$ cat src/rtl/pulse_arbiter_if.sv
// Request/grant bundle between the pulse arbiter and its requesters.
// The arbiter owns the slave side; requesters drive en/req through master.
interface pulse_arbiter_if #(
  parameter int NREQ = 4
);
  localparam int OW = $clog2(NREQ);

  logic            en;
  logic [NREQ-1:0] req;
  logic [NREQ-1:0] gnt;
  logic [NREQ-1:0] ack;
  logic            y_out;
  logic            busy;
  logic [1:0]      state;
  logic [OW-1:0]   owner;

  modport master (
    output en, req,
    input  gnt, ack, y_out, busy, state, owner
  );

  modport slave (
    input  en, req,
    output gnt, ack, y_out, busy, state, owner
  );
endinterface

$ cat src/rtl/pulse_arbiter.sv
// Round-robin arbiter granting one requester an ACT_LEN-cycle pulse burst followed by a GUARD_LEN cooldown.
// Start-to-start period ACT_LEN+GUARD_LEN+1; req/en only sampled in IDLE, outputs decode registered state only.
module pulse_arbiter #(
  parameter int NREQ      = 4,
  parameter int ACT_LEN   = 3,
  parameter int GUARD_LEN = 2
) (
  input logic            clk,
  input logic            rstn,
  pulse_arbiter_if.slave bus
);
  localparam int         OW         = $clog2(NREQ);
  localparam logic [3:0] ACT_LOAD   = 4'(ACT_LEN - 1);
  localparam logic [3:0] GUARD_LOAD = 4'((GUARD_LEN > 0) ? GUARD_LEN - 1 : 0);

  typedef enum logic [1:0] {
    IDLE   = 2'b00,
    ACTIVE = 2'b01,
    GUARD  = 2'b10
  } state_t;

  state_t            st_q, st_d;
  logic [3:0]        cnt_q, cnt_d;
  logic [OW-1:0]     owner_q, owner_d;
  logic [2*NREQ-1:0] req_dbl;
  logic [NREQ-1:0]   req_rot;
  logic [OW:0]       rot_sh;
  logic              win_vld;
  logic [OW-1:0]     win_idx;
  logic [NREQ-1:0]   owner_oh;
  logic              act;

  // Rotate req so bit 0 is the requester right after the last owner.
  assign req_dbl = {bus.req, bus.req};
  assign rot_sh  = {1'b0, owner_q} + (OW+1)'(1);
  assign req_rot = NREQ'(req_dbl >> rot_sh);

  always_comb begin
    win_vld = |bus.req;
    win_idx = owner_q;
    for (int k = NREQ - 1; k >= 0; k--) begin
      if (req_rot[k]) win_idx = OW'((int'(owner_q) + 1 + k) % NREQ);
    end
  end

  always_ff @(posedge clk or negedge rstn) begin
    if (!rstn) begin
      st_q    <= IDLE;
      cnt_q   <= '0;
      owner_q <= OW'(NREQ - 1);
    end else begin
      st_q    <= st_d;
      cnt_q   <= cnt_d;
      owner_q <= owner_d;
    end
  end

  always_comb begin
    st_d    = st_q;
    cnt_d   = cnt_q;
    owner_d = owner_q;
    case (st_q)
      IDLE: begin
        if (bus.en && win_vld) begin
          st_d    = ACTIVE;
          cnt_d   = ACT_LOAD;
          owner_d = win_idx;
        end
      end
      ACTIVE: begin
        if (cnt_q == 4'd0) begin
          if (GUARD_LEN > 0) begin
            st_d  = GUARD;
            cnt_d = GUARD_LOAD;
          end else begin
            st_d  = IDLE;
            cnt_d = '0;
          end
        end else begin
          cnt_d = cnt_q - 4'd1;
        end
      end
      GUARD: begin
        if (cnt_q == 4'd0) begin
          st_d = IDLE;
        end else begin
          cnt_d = cnt_q - 4'd1;
        end
      end
      default: begin
        st_d  = IDLE;
        cnt_d = '0;
      end
    endcase
  end

  assign owner_oh  = NREQ'(1) << owner_q;
  assign act       = (st_q == ACTIVE);
  assign bus.state = st_q;
  assign bus.y_out = act;
  assign bus.busy  = act || (st_q == GUARD);
  assign bus.gnt   = act ? owner_oh : '0;
  assign bus.ack   = (act && cnt_q == 4'd0) ? owner_oh : '0;
  assign bus.owner = owner_q;
endmodule

$ cat src/flat_wrapper.sv
// flat-port wrapper written by rule: the top's interface ports become plain ports
module pulse_arbiter_flat 
#(
  parameter int NREQ      = 4,
  parameter int ACT_LEN   = 3,
  parameter int GUARD_LEN = 2
)
  (clk, rstn, bus_en, bus_req, bus_gnt, bus_ack, bus_y_out, bus_busy, bus_state, bus_owner);
  pulse_arbiter_if #(.NREQ(NREQ)) bus_i ();
  input logic clk;
  input logic rstn;
  input wire logic [$bits(bus_i.en)-1:0] bus_en;
  input wire logic [$bits(bus_i.req)-1:0] bus_req;
  output wire logic [$bits(bus_i.gnt)-1:0] bus_gnt;
  output wire logic [$bits(bus_i.ack)-1:0] bus_ack;
  output wire logic [$bits(bus_i.y_out)-1:0] bus_y_out;
  output wire logic [$bits(bus_i.busy)-1:0] bus_busy;
  output wire logic [$bits(bus_i.state)-1:0] bus_state;
  output wire logic [$bits(bus_i.owner)-1:0] bus_owner;
  assign bus_i.en = bus_en;
  assign bus_i.req = bus_req;
  assign bus_gnt = bus_i.gnt;
  assign bus_ack = bus_i.ack;
  assign bus_y_out = bus_i.y_out;
  assign bus_busy = bus_i.busy;
  assign bus_state = bus_i.state;
  assign bus_owner = bus_i.owner;
  pulse_arbiter #(.NREQ(NREQ), .ACT_LEN(ACT_LEN), .GUARD_LEN(GUARD_LEN)) u_core (.clk(clk), .rstn(rstn), .bus(bus_i));
endmodule
$ cat config.mk
export PLATFORM = asap7
export DESIGN_NAME = pulse_arbiter_flat
export DESIGN_NICKNAME = d
export VERILOG_FILES = /design/src/rtl/pulse_arbiter_if.sv /design/src/rtl/pulse_arbiter.sv /design/src/flat_wrapper.sv
export SDC_FILE = /design/constraint.sdc
export NUM_CORES = 1
export LEC_CHECK = 0
export BUFFER_PORTS_ARGS = -buffer_cell BUFx4_ASAP7_75t_R
export CORE_MARGIN = 2.5
export CORE_UTILIZATION = 55
export CORNER = TC
export DETAILED_ROUTE_END_ITERATION = 8
export GPL_ROUTABILITY_DRIVEN = 1
export GPL_TIMING_DRIVEN = 0
export PLACE_DENSITY = 0.85
export SYNTH_ARGS = -nofsm -noshare
export SYNTH_HDL_FRONTEND = slang
export SYNTH_SLANG_ARGS = --single-unit
export TNS_END_PERCENT = 100
$ cat constraint.sdc
# times in ps, capacitances in fF
create_clock -name clk -period 440 [get_ports clk]
set_input_delay 88 -clock clk [delete_from_list [all_inputs] [get_ports clk]]
set_output_delay 88 -clock clk [all_outputs]
set_load 0.5 [all_outputs]
* Yosys cells after proc, flatten, opt, wreduce, memory -nomap -nowiden
Cells that the tools add are included.
Storage, ports and cells: register bits after elaboration 8, bits of input ports 7, logic and storage cells 41, output and inout bits 14
Cells by class: equality and inequality tests 6, reduce and logical (&&, ||, !) cells 10, shift operators 2, mux-type cells 14, add/subtract/negate cells 6
Operators with widths (number):
- two-way mux 4 bit | 5
- two-way mux 2 bit | 7
- case mux 4 bit (3 select lines) | 1
- right shift 8 x 3 -> 4 bit | 1
- case mux 2 bit (3 select lines) | 1
- AND reduction 3 bit | 2
- adder 2 x 1 -> 2 bit (second input constant) | 2
- adder 2 bit (second input constant) | 2
- logical NOT 4 bit | 1
- != test 2 x 1 -> 1 bit (second input constant) | 2
- != test 2 bit (second input constant) | 2
- nonzero test 4 bit | 1
- OR reduction 4 bit | 1
- left shift 1 x 2 -> 4 bit (first input constant) | 1
- subtractor 4 x 1 -> 4 bit (second input constant) | 1
- adder 2 x 1 -> 3 bit (second input constant) | 1
- equality test 2 x 1 -> 1 bit (second input constant) | 1
- equality test 2 bit (second input constant) | 1
- logical AND 1 bit | 2
- logical NOT 2 bit | 1
- AND reduction 2 bit | 1
- logical OR 1 bit | 1

* Depth between registers and ports, before layout
Gate-level depths: netlist of the first run.
depth after elaboration 6, gate-level depth with buffers 6

* Least setup slack after synthesis of the first run
Ideal clock, no wire load.
path type register -> output, start reg u_core.st_q[1] (netlist: u_core.bus.state[1]), end out bus_ack[3], path buffers 1, cell stages (with the launch flop) 6, arrival time 161.1 ps, required time 352.0 ps, setup slack 190.9 ps, cells stage by stage DFFASRHQNx1 BUFx6f INVx2 OR4x1 OR2x2 INVx1
Between the ends: word-level cells in the longest chain between the ends 3
RTL lines:
- from (decl) | line pulse_arbiter.sv:22 | state_t st_q, st_d;
- from (signal assigned) | line pulse_arbiter.sv:52 | st_q <= st_d;
- equality test 2 x 1 -> 1 bit | line pulse_arbiter.sv:98 | assign act = (st_q == ACTIVE);
- logical AND 1 bit | line pulse_arbiter.sv:103 | assign bus.ack = (act && cnt_q == 4'd0) ? owner_oh : '0;
- two-way mux 4 bit | line pulse_arbiter.sv:103
- to (decl) | line flat_wrapper.sv:15 | output wire logic [$bits(bus_i.ack)-1:0] bus_ack;
No other way between the ends.

* Final worst setup path of the first run
start reg u_core.cnt_q[0], end out bus_ack[3]
Between the ends: word-level cells in the longest chain between the ends 3
RTL lines:
- from (decl) | line pulse_arbiter.sv:23 | logic [3:0] cnt_q, cnt_d;
- from (signal assigned) | line pulse_arbiter.sv:53 | cnt_q <= cnt_d;
- logical NOT 4 bit | line pulse_arbiter.sv:103
- logical AND 1 bit | line pulse_arbiter.sv:103
- two-way mux 4 bit | line pulse_arbiter.sv:103
No other way between the ends.

==> results of run 1 <==
-- sequential cells by signal, indices dropped and copies added, names as in the netlist --
name              flops
u_core.bus.owner      2
u_core.bus.state      2
u_core.cnt_q          4
-- final timing paths --
| path | cells after the start | from | to | slack (ps) |
|---|---|---|---|---|
| hold / removal | 1 | rstn | u_core.cnt_q[3] | 49 |
| setup reg to reg | 5 | u_core.bus.state[0] | u_core.bus.owner[0] | 222 |
| min in group clk | 1 | u_core.cnt_q[2] | u_core.cnt_q[2] | 65 |
| setup / recovery | 5 | u_core.cnt_q[0] | bus_ack[3] | 114 |
| hold reg to reg | 1 | u_core.cnt_q[2] | u_core.cnt_q[2] | 65 |
| max in group asynchronous | 1 | rstn | u_core.bus.owner[0] | 366 |
-- cells by family after synthesis --
| group | synth area share (%) |
|---|---|
| flops | 31.2 |
| compound gates | 15.6 |
| other cells | 0.450 |
| simple gates | 37.8 |
| xor+xnor | 3.45 |
| buf+inv | 11.5 |
-- worst max-delay path, cell delays in order (launching register included) --
cell,delay (ps)
DFFASRHQNx1,84
AND3x1,35
NAND2x1,22
OR2x2,27
INVx1,7
BUFx4,24
-- cell type report --
class | count | area share [%]
Clock buffer | 3 | 1.67
Multi-Input combinational cell | 54 | 42.2
Buffer | 3 | 3.34
Timing Repair Buffer | 20 | 15.6
Inverter | 13 | 5.23
Tap cell | 28 | 6.23
Sequential cell | 8 | 23.1
Tie cell | 8 | 2.67
-- power by group through the flow --
stage          combinational [mW]  sequential [mW]  clock [mW]
4_1_cts                     0.125           0.0403      0.0139
3_5_place_dp                0.125           0.0407           0
3_3_place_gp                0.123           0.0408           0
5_1_grt                     0.130           0.0410      0.0147
6_report                    0.124           0.0406      0.0138
2_1_floorplan              0.0883           0.0395           0
-- per-layer routing --
layer	global-route usage (%)	up-vias	share of wire, %	wire length [µm]
M6	0	0	0	0
M2	6.13	417	34	74
M7	0	-	0	0
M4	2.16	9	18	38
M3	4.98	63	43	93
M5	1.85	0	4.6	10
M1	-	316	-	-
-- cell usage in the layout (no fill, tap or decap), types with 2 or more instances in the layout --
cell	synthesis	final
BUFx6f	3	3
AND3x1	11	11
BUFx2	0	3
INVx2	2	2
NOR2x1	3	3
AO21x1	3	3
NAND2x1	4	4
TIEHIx1	1	8
OR2x2	4	4
AND2x4	2	2
DFFASRHQNx1	8	8
AOI21x1	2	2
AND4x1	3	3
OR3x1	5	5
INVx1	9	9
INVx4	2	2
OA211x2	2	2
BUFx4	0	20
AND2x2	5	5
-- per-stage QoR --
stage	instance area (µm²)	setup slack, ps
finish	13.1	114
global route	13.1	108
CTS	13.1	116
detailed placement	12.9	159
global placement	12.9	158
floorplan	10.0	191
==> flow_summary_export.csv, run 1 <==
group,metric,value,unit
run_status,outcome,"finished clean",
synthesis,yosysMostFrequentCell,"AND3x1",
floorplan,ios,21,
placement,dp_cells,134,
power_and_ir_drop,p_sw,71.5,µW
synthesis,synth_seq_cells,8,
synthesis,synth-async-reset-ratio,100,%
sta,max-slew-margin-rel,79.7,%
route,detail_route.wl_per_cell,1.58,µm
global_routing,grt_max_degree,10,
clock_tree,cts_tree,"done",
sta,setup_viol,0,
synthesis,yosysSeqAreaShare,31.2,%
critical_path,cp-end-kind,"output pin",
global_routing,overflow,0,
clock_tree,cts_buffers,3,
clock_tree,cts_setup_buffers,0,
power_and_ir_drop,irDropWorstVdd,4570,µV
synthesis,yosys_most_used_dff,"DFFASRHQNx1",
power_and_ir_drop,power.leakage,10.8,nW
sta,hold_slack,48.7,ps
floorplan,fp.coreArea,15.7,µm²
clock_tree,cts_buffer_depth,2,
layout,diodes,0,
route,dr_total_vias,805,
critical_path,worstSetupPathType,"register to output pin",
sta,worst_pin_slew,64.9,ps
sta,max_freq,3070,MHz
clock_tree,cts-root-buf,"BUFx2",
route,drcViolationCount,0,
sta,rsz0062_at_grt,"no",
floorplan,dieHeight,9.20,µm
power_and_ir_drop,power,179,µW
layout,final_cells,137,
sta,fin_crit,326,ps
route,drt_iter0_markers,11,
power_and_ir_drop,power.share.sequential,22.7,%
layout,fin_nets,118,
synthesis,synthTopCellsByArea,"DFFASRHQNx1 31%, AND3x1 9.9%, AND2x2 4.5%, BUFx6f 4.5%, OR3x1 4.5%",
critical_path,crit_arrival,238,ps
synthesis,avgSynthCellArea,0.123,µm²
clock_tree,clk_pin_slew_worst_paths,15,ps
route,vias_per_cell,5.88,
placement,routabilityCongestion,0.482,
route,ant_nets,0,
layout,fin_util,83.4,%
sta,drv_slew,0,
power_and_ir_drop,p_int,107,µW
floorplan,die_w,9.20,µm
critical_path,start_kind,"register",
global_routing,grt_use_total,3.04,%
worst_hold_path,hold_path_class,"input pin to async pin",
critical_path,critPathMaxFanout,7,
synthesis,synthDistinctLibCells,27,
clock_tree,cts_max_level,1,
synthesis,synth_top_cell_by_area,"DFFASRHQNx1",
synthesis,syn_inst,79,
floorplan,start_util,61.9,%
run,drv_cap,0,
layout,area_growth,34.8,%
clock_tree,holdBufCountCts,0,
synthesis,yosys_warnings,1,
critical_path,cp.required,352,ps
synthesis,synth_top_area_share,31.2,%
synthesis,synth_commonest_cells,"11 x AND3x1, 9 x INVx1, 8 x DFFASRHQNx1",
synthesis,synthesis.area,9.73,µm²
power_and_ir_drop,comb_power_share,69.5,%
power_and_ir_drop,power-per-cell-area,13600,mW/mm²
route,finalWirelength,216,µm
floorplan,die_area,84.7,µm²
sta,hold_viol_final,0,
layout,fill_cells,82,
global_routing,grt_pass1_wl,340,µm
sta,fin_skew,1.85,ps
layout,multi_input_area,5.53,µm²
route,drt_pass1_iterations,3,
clock_tree,clk_latency,37,ps
layout,seqCellArea,3.03,µm²
sta,setup_tns,0,ps
clock_tree,cts_sinks,8,
power_and_ir_drop,clkPwrFrac,7.8,%
layout,drive_above_1_share,43.1,%
placement,io_buffers,20,
floorplan,rows,14,
sta,period_share,74.0,%
clock_tree,post_cts_resized,0,
power_and_ir_drop,switching_share,40.1,%
placement,dpl.hpwl,184,µm
global_routing,grt_pass1_vias,729,
No activity file was read; power rests on OpenSTA's default activity.
==> run 2, diff against run 1 <==
CORE_UTILIZATION = 52   (was 55)
PLACE_DENSITY = 0.81   (was 0.85)
clock period = 303 ps   (was 440 ps; I/O delays follow)
==> run 2 against run 1 <==
Against the previous run:
- worst setup slack worse by 110 ps
- first-iteration DRC count is 45% higher
- utilization is 6.7 points lower
- power is 46% higher
- critical path type unchanged
- global-route usage hardly changed
- clock skew is 0.11 ps lower
- clock power is 47% higher
- combinational power is 49% higher
- sequential share of layout area is 0.25 points lower
- critical path depth is 1 higher
- cell count is 2.2% higher
==> flow_summary_export.csv, run 2 (synthesis gave the netlist of run 1 again) <==
group,metric,value,unit
clock_tree,cts_sinks,8,
placement,routabilityCongestion,0.478,
critical_path,worstSetupPathType,"register to output pin",
floorplan,die_area,86.9,µm²
route,drcViolationCount,0,
global_routing,grt_pass1_vias,741,
route,drt_iter0_markers,16,
clock_tree,cts-root-buf,"BUFx2",
route,vias_per_cell,5.54,
sta,rsz0062_at_grt,"no",
floorplan,start_util,56.3,%
floorplan,die_w,9.32,µm
placement,io_buffers,20,
clock_tree,post_cts_resized,0,
critical_path,cp.required,242,ps
sta,setup_tns,0,ps
sta,max_freq,3390,MHz
global_routing,grt_use_total,3.02,%
clock_tree,cts_tree,"done",
sta,max-slew-margin-rel,81.0,%
run_status,outcome,"finished clean",
sta,fin_crit,295,ps
critical_path,crit_arrival,234,ps
sta,hold_viol_final,0,
clock_tree,cts_max_level,1,
layout,regMostFlops,"u_core.cnt_q",
layout,diodes,0,
power_and_ir_drop,irDropWorstVdd,6120,µV
route,drt_pass1_iterations,3,
route,dr_total_vias,776,
layout,final_cell_mix,"20 x BUFx4, 11 x AND3x1, 9 x INVx1",
critical_path,critPathMaxFanout,8,
floorplan,dieHeight,9.32,µm
global_routing,grt_pass1_wl,338,µm
clock_tree,cts_buffers,3,
placement,dpl.hpwl,186,µm
sta,worst_pin_slew,60.9,ps
layout,fin_area,13.3,µm²
critical_path,rr_worst_depth,5,
placement,dp_cells,136,
clock_tree,holdBufCountCts,0,
critical_path,cp-end-kind,"output pin",
clock_tree,clk_latency,37,ps
global_routing,grt_max_degree,10,
route,ant_nets,0,
sta,drv_slew,0,
clock_tree,clk_pin_slew_worst_paths,16,ps
sta,fin_skew,1.73,ps
route,finalWirelength,221,µm
route,detail_route.wl_per_cell,1.58,µm
power_and_ir_drop,power-per-cell-area,19700,mW/mm²
run,drv_cap,0,
sta,period_share,97.3,%
critical_path,start_kind,"register",
layout,area_growth,36.3,%
worst_hold_path,hold_path_class,"input pin to async pin",
floorplan,ios,21,
layout,final_cells,140,
clock_tree,cts_buffer_depth,2,
clock_tree,cts_setup_buffers,0,
placement,placed_cell_area,12.9,µm²
layout,layout_commonest_cell,"BUFx4",
layout,largest_register_ffs,4,
layout,fin_nets,119,
power_and_ir_drop,power.leakage,11.0,nW
layout,drive_above_1_share,43.6,%
floorplan,fp.coreArea,17.3,µm²
sta,setup_viol,0,
global_routing,overflow,0,
floorplan,rows,15,
==> run 2: cell count changes in the layout (fill, tap and decap cells not counted) <==
cell,change
BUFx3,+1
==> run 2: layer usage <==
layer  up-vias  track usage, %  wire (µm)
M6           0               0          0
M4          11            1.81         23
M7           -               0          0
M3          33            5.46        100
M5           0            1.92         13
M1         317               -          -
M2         415            5.73         83
==> run 2: area by class of cell <==
cell class	count	area (µm²)
multi-input combinational	54	5.53
inverter	13	0.685
sequential	8	3.03
timing repair buffer	21	2.13
clock buffer	3	0.219
tie	8	0.350
tap	30	0.875
fill	107	4.02
buffer	3	0.437
==> run 2: power breakdown <==
group,total (mW),leakage [nW],switching [mW],internal [mW]
registers,0.0559,1.33,0.0110,0.0448
logic,0.185,9.43,0.0825,0.103
clock network,0.0203,0.205,0.0102,0.0101
==> run 2: stage by stage <==
step | setup WS, ps | power (mW) | utilization (%) | hold WS [ps]
after CTS | 6.03 | 0.261 | 76.2 | 21.1
after global placement | 48.9 | 0.239 | 74.9 | 63.0
after floorplan | 81.3 | 0.186 | - | 33.9
after detailed placement | 48.7 | 0.241 | 74.9 | 63.1
after global routing | 1.43 | 0.272 | 76.7 | 20.3
final | 8.10 | 0.261 | 76.7 | 21.2
==> run 2: worst max-delay path: stages (launching register included) <==
cell	delay [ps]
DFFASRHQNx1	59
BUFx6f	24
INVx2	15
OR4x1	43
OR2x2	25
INVx1	8
BUFx4	22
==> run 2: final timing paths <==
kind                                      from             endpoint  slack, ps
setup / recovery           u_core.bus.state[1]           bus_ack[3]          8
max in group asynchronous                 rstn  u_core.bus.owner[1]        257
setup reg to reg           u_core.bus.state[0]  u_core.bus.owner[0]         85
min in group clk                        bus_en      u_core.cnt_q[0]         61
hold reg to reg                u_core.cnt_q[3]      u_core.cnt_q[3]         67
hold / removal                            rstn  u_core.bus.state[1]         21
==> run 3, diff against run 2 <==
ABC_AREA = 1   (was not set)
CORE_ASPECT_RATIO = 1.2   (was not set)
CORE_UTILIZATION = 54   (was 52)
==> run 3 against run 2 <==
Against the previous run:
- synthesized area increased by 31%
- synthesized cell count is 34% higher
- utilization rose by 3.1 points
- sequential share of layout area down 5.0 points
- clock power up 2%
- cell area increased by 28%
- clock skew increased by 0.076 ps
- largest power group unchanged
- critical path type unchanged
- sequential power rose by 7.9%
==> flow_summary_export.csv, run 3 <==
group,metric,value,unit
critical_path,cp_cell_sequence,"BUFx12f, NOR2x1, AND2x2, AND2x2, BUFx4",
layout,multi_input_area,8.41,µm²
placement,routabilityCongestion,0.526,
critical_path,slowest_stage,"DFFASRHQNx1",
route,drt_iter0_markers,10,
run,drv_cap,0,
power_and_ir_drop,power-per-cell-area,22700,mW/mm²
synthesis,synth_commonest_cells,"15 x NAND2x1, 11 x INVx1, 11 x NOR2x1",
sta,fin_skew,1.81,ps
layout,fin_util,79.8,%
floorplan,die_area,97.3,µm²
critical_path,cp-end-kind,"output pin",
placement,dpl.hpwl,224,µm
clock_tree,cts_tree,"done",
global_routing,overflow,0,
sta,rsz0062_at_grt,"no",
route,drcViolationCount,0,
run_status,outcome,"finished clean",
placement,pre_cts_ws,12.0,ps
synthesis,synthTopCellsByArea,"DFFASRHQNx1 24%, NAND2x1 10%, NAND2x2 9.2%, AOI21x1 9.2%, NOR2x1 7.6%",
route,ant_nets,0,
clock_tree,cts_sinks,8,
synthesis,yosys_warnings,1,
clock_tree,cts-root-buf,"BUFx2",
synthesis,yosysMostFrequentCell,"NAND2x1",
critical_path,critPathMaxFanout,10,
global_routing,grt_pass1_vias,938,
layout,diodes,0,
layout,regMostFlops,"u_core.cnt_q",
floorplan,dieHeight,10.3,µm
global_routing,grt_use_total,3.55,%
sta,max_freq,3410,MHz
synthesis,syn_inst,106,
synthesis,synthesis.area,12.7,µm²
clock_tree,cts_buffers,3,
global_routing,grt_pass1_wl,436,µm
critical_path,cp.required,242,ps
sta,max-slew-margin-rel,81.4,%
floorplan,ios,21,
sta,fin_crit,293,ps
clock_tree,holdBufCountCts,0,
sta,period_share,96.7,%
worst_hold_path,hold_path_class,"input pin to async pin",
placement,io_buffers,20,
layout,area_growth,33.5,%
synthesis,synth-async-reset-ratio,100,%
clock_tree,clk_latency,38,ps
global_routing,grt_max_degree,11,
floorplan,die_w,9.43,µm
layout,layout_commonest_cell,"BUFx4",
critical_path,start_kind,"register",
synthesis,yosys_most_used_dff,"DFFASRHQNx1",
route,vias_per_cell,5.43,
layout,fin_area,17.0,µm²
synthesis,synthDistinctLibCells,23,
layout,largest_register_ffs,4,
clock_tree,clk_pin_slew_worst_paths,16,ps
floorplan,start_util,59.8,%
synthesis,synth_seq_cells,8,
floorplan,rows,18,
synthesis,avgSynthCellArea,0.120,µm²
route,dr_total_vias,972,
power_and_ir_drop,power.leakage,13.2,nW
clock_tree,cts_max_level,1,
critical_path,crit_top_cell,"AND2x2",
layout,fill_cells,111,
critical_path,r2r-start,"u_core.bus.owner[0]",
route,detail_route.wl_per_cell,1.45,µm
layout,drive_above_1_share,44.1,%
placement,placed_cell_area,16.1,µm²
clock_tree,cts_buffer_depth,2,
synthesis,synth_top_cell_by_area,"DFFASRHQNx1",
power_and_ir_drop,irDropWorstVdd,8480,µV
layout,fin_nets,152,
sta,hold_viol_final,0,
sta,setup_viol,0,
critical_path,reg2reg_to,"u_core.cnt_q[1]",
critical_path,worstSetupPathType,"register to output pin",
synthesis,synth_top_area_share,23.9,%
floorplan,fp.coreArea,21.3,µm²
layout,final_cell_mix,"20 x BUFx4, 15 x NAND2x1, 11 x NOR2x1",
sta,fin_ws,9.86,ps
critical_path,rr_worst_depth,9,
synthesis,yosysSeqAreaShare,23.9,%
route,finalWirelength,260,µm
critical_path,crit_arrival,233,ps
sta,drv_slew,0,
route,drt_pass1_iterations,4,
critical_path,rrSetupSlack,30,ps
sta,setup_tns,0,ps
critical_path,critPathMaxStageDelay,80,ps
sta,worst_pin_slew,59.4,ps
layout,seqCellArea,3.03,µm²
[run 3: cell count changes after synthesis, sizes merged, moves of 3 or more]
cell,previous run,this run
NAND2,4,23
NOR2,3,15
AND3,11,3
AOI21,2,10
OAI21,1,7
OR2,5,0
OR3,5,0
INV,13,17
AND4,3,0
[run 3: through the flow]
step / total power [mW] / instances / hold WS, ps
6_report: 0.385 / 179 / 20.0
5_1_grt: 0.404 / 179 / 18.7
4_1_cts: 0.381 / 177 / 19.7
3_5_place_dp: 0.345 / 169 / 63.2
3_3_place_gp: 0.342 / 169 / 62.9
2_1_floorplan: 0.289 / 113 / 33.9
[run 3: repair_timing]
action                                  in CTS  in global routing
setup buffers                                5                  2
pin swaps                                    1                  0
endpoints found under the setup margin       4                  4
gates resized for setup                      0                  2
gates cloned                                 0                  0
[run 3: layer usage]
| layer | vias to the layer above | routed length, µm | GRT usage [%] |
|---|---|---|---|
| M3 | 43 | 144 | 7.64 |
| M5 | 0 | 12 | 2.05 |
| M6 | 0 | 0 | 0 |
| M4 | 14 | 30 | 1.85 |
| M1 | 397 | - | - |
| M7 | - | 0 | 0 |
| M2 | 518 | 72 | 5.67 |
[run 3: layout make-up]
cell class / count / share of cell area, %
sequential: 8 / 17.9
clock buffer: 3 / 1.29
tie: 8 / 2.06
timing repair buffer: 27 / 15.6
multi-input combinational: 78 / 49.6
tap: 36 / 6.19
inverter: 17 / 5.41
buffer: 2 / 1.98
[run 3: kinds of logic (layout without fill, tap and decap cells)]
kind of cell | count (synthesis) | in the layout | share of synthesized area, %
xor+xnor | 1 | 1 | 1.26
other cells | 1 | 8 | 0.344
flops | 8 | 8 | 23.9
simple gates | 51 | 51 | 41.6
compound gates | 26 | 26 | 23.3
buf+inv | 19 | 49 | 9.63
[run 3: worst max path at each step]
stage	slack (ps)	start	end	cells past startpoint
global route	2	u_core.bus.owner[0]	bus_ack[1]	5
detailed placement	12	u_core.cnt_q[0]	bus_ack[3]	6
global placement	14	u_core.cnt_q[0]	bus_ack[3]	6
CTS	8	u_core.cnt_q[1]	bus_ack[3]	6
floorplan	51	u_core.bus.owner[0]	u_core.cnt_q[1]	8
finish	10	u_core.bus.owner[0]	bus_ack[1]	5
[run 3: critical path, delay by kind of cell, from the launching register on]
kind                   cells  cell delay (ps)
buffers and inverters      2               54
flip-flops                 1               80
AND/OR/NAND/NOR            3               57
[run 3: where the power goes]
part           internal, mW  switching, mW  leakage, nW
Sequential           0.0484         0.0119         1.35
Combinational         0.140          0.164         11.6
Clock                0.0101         0.0107        0.205
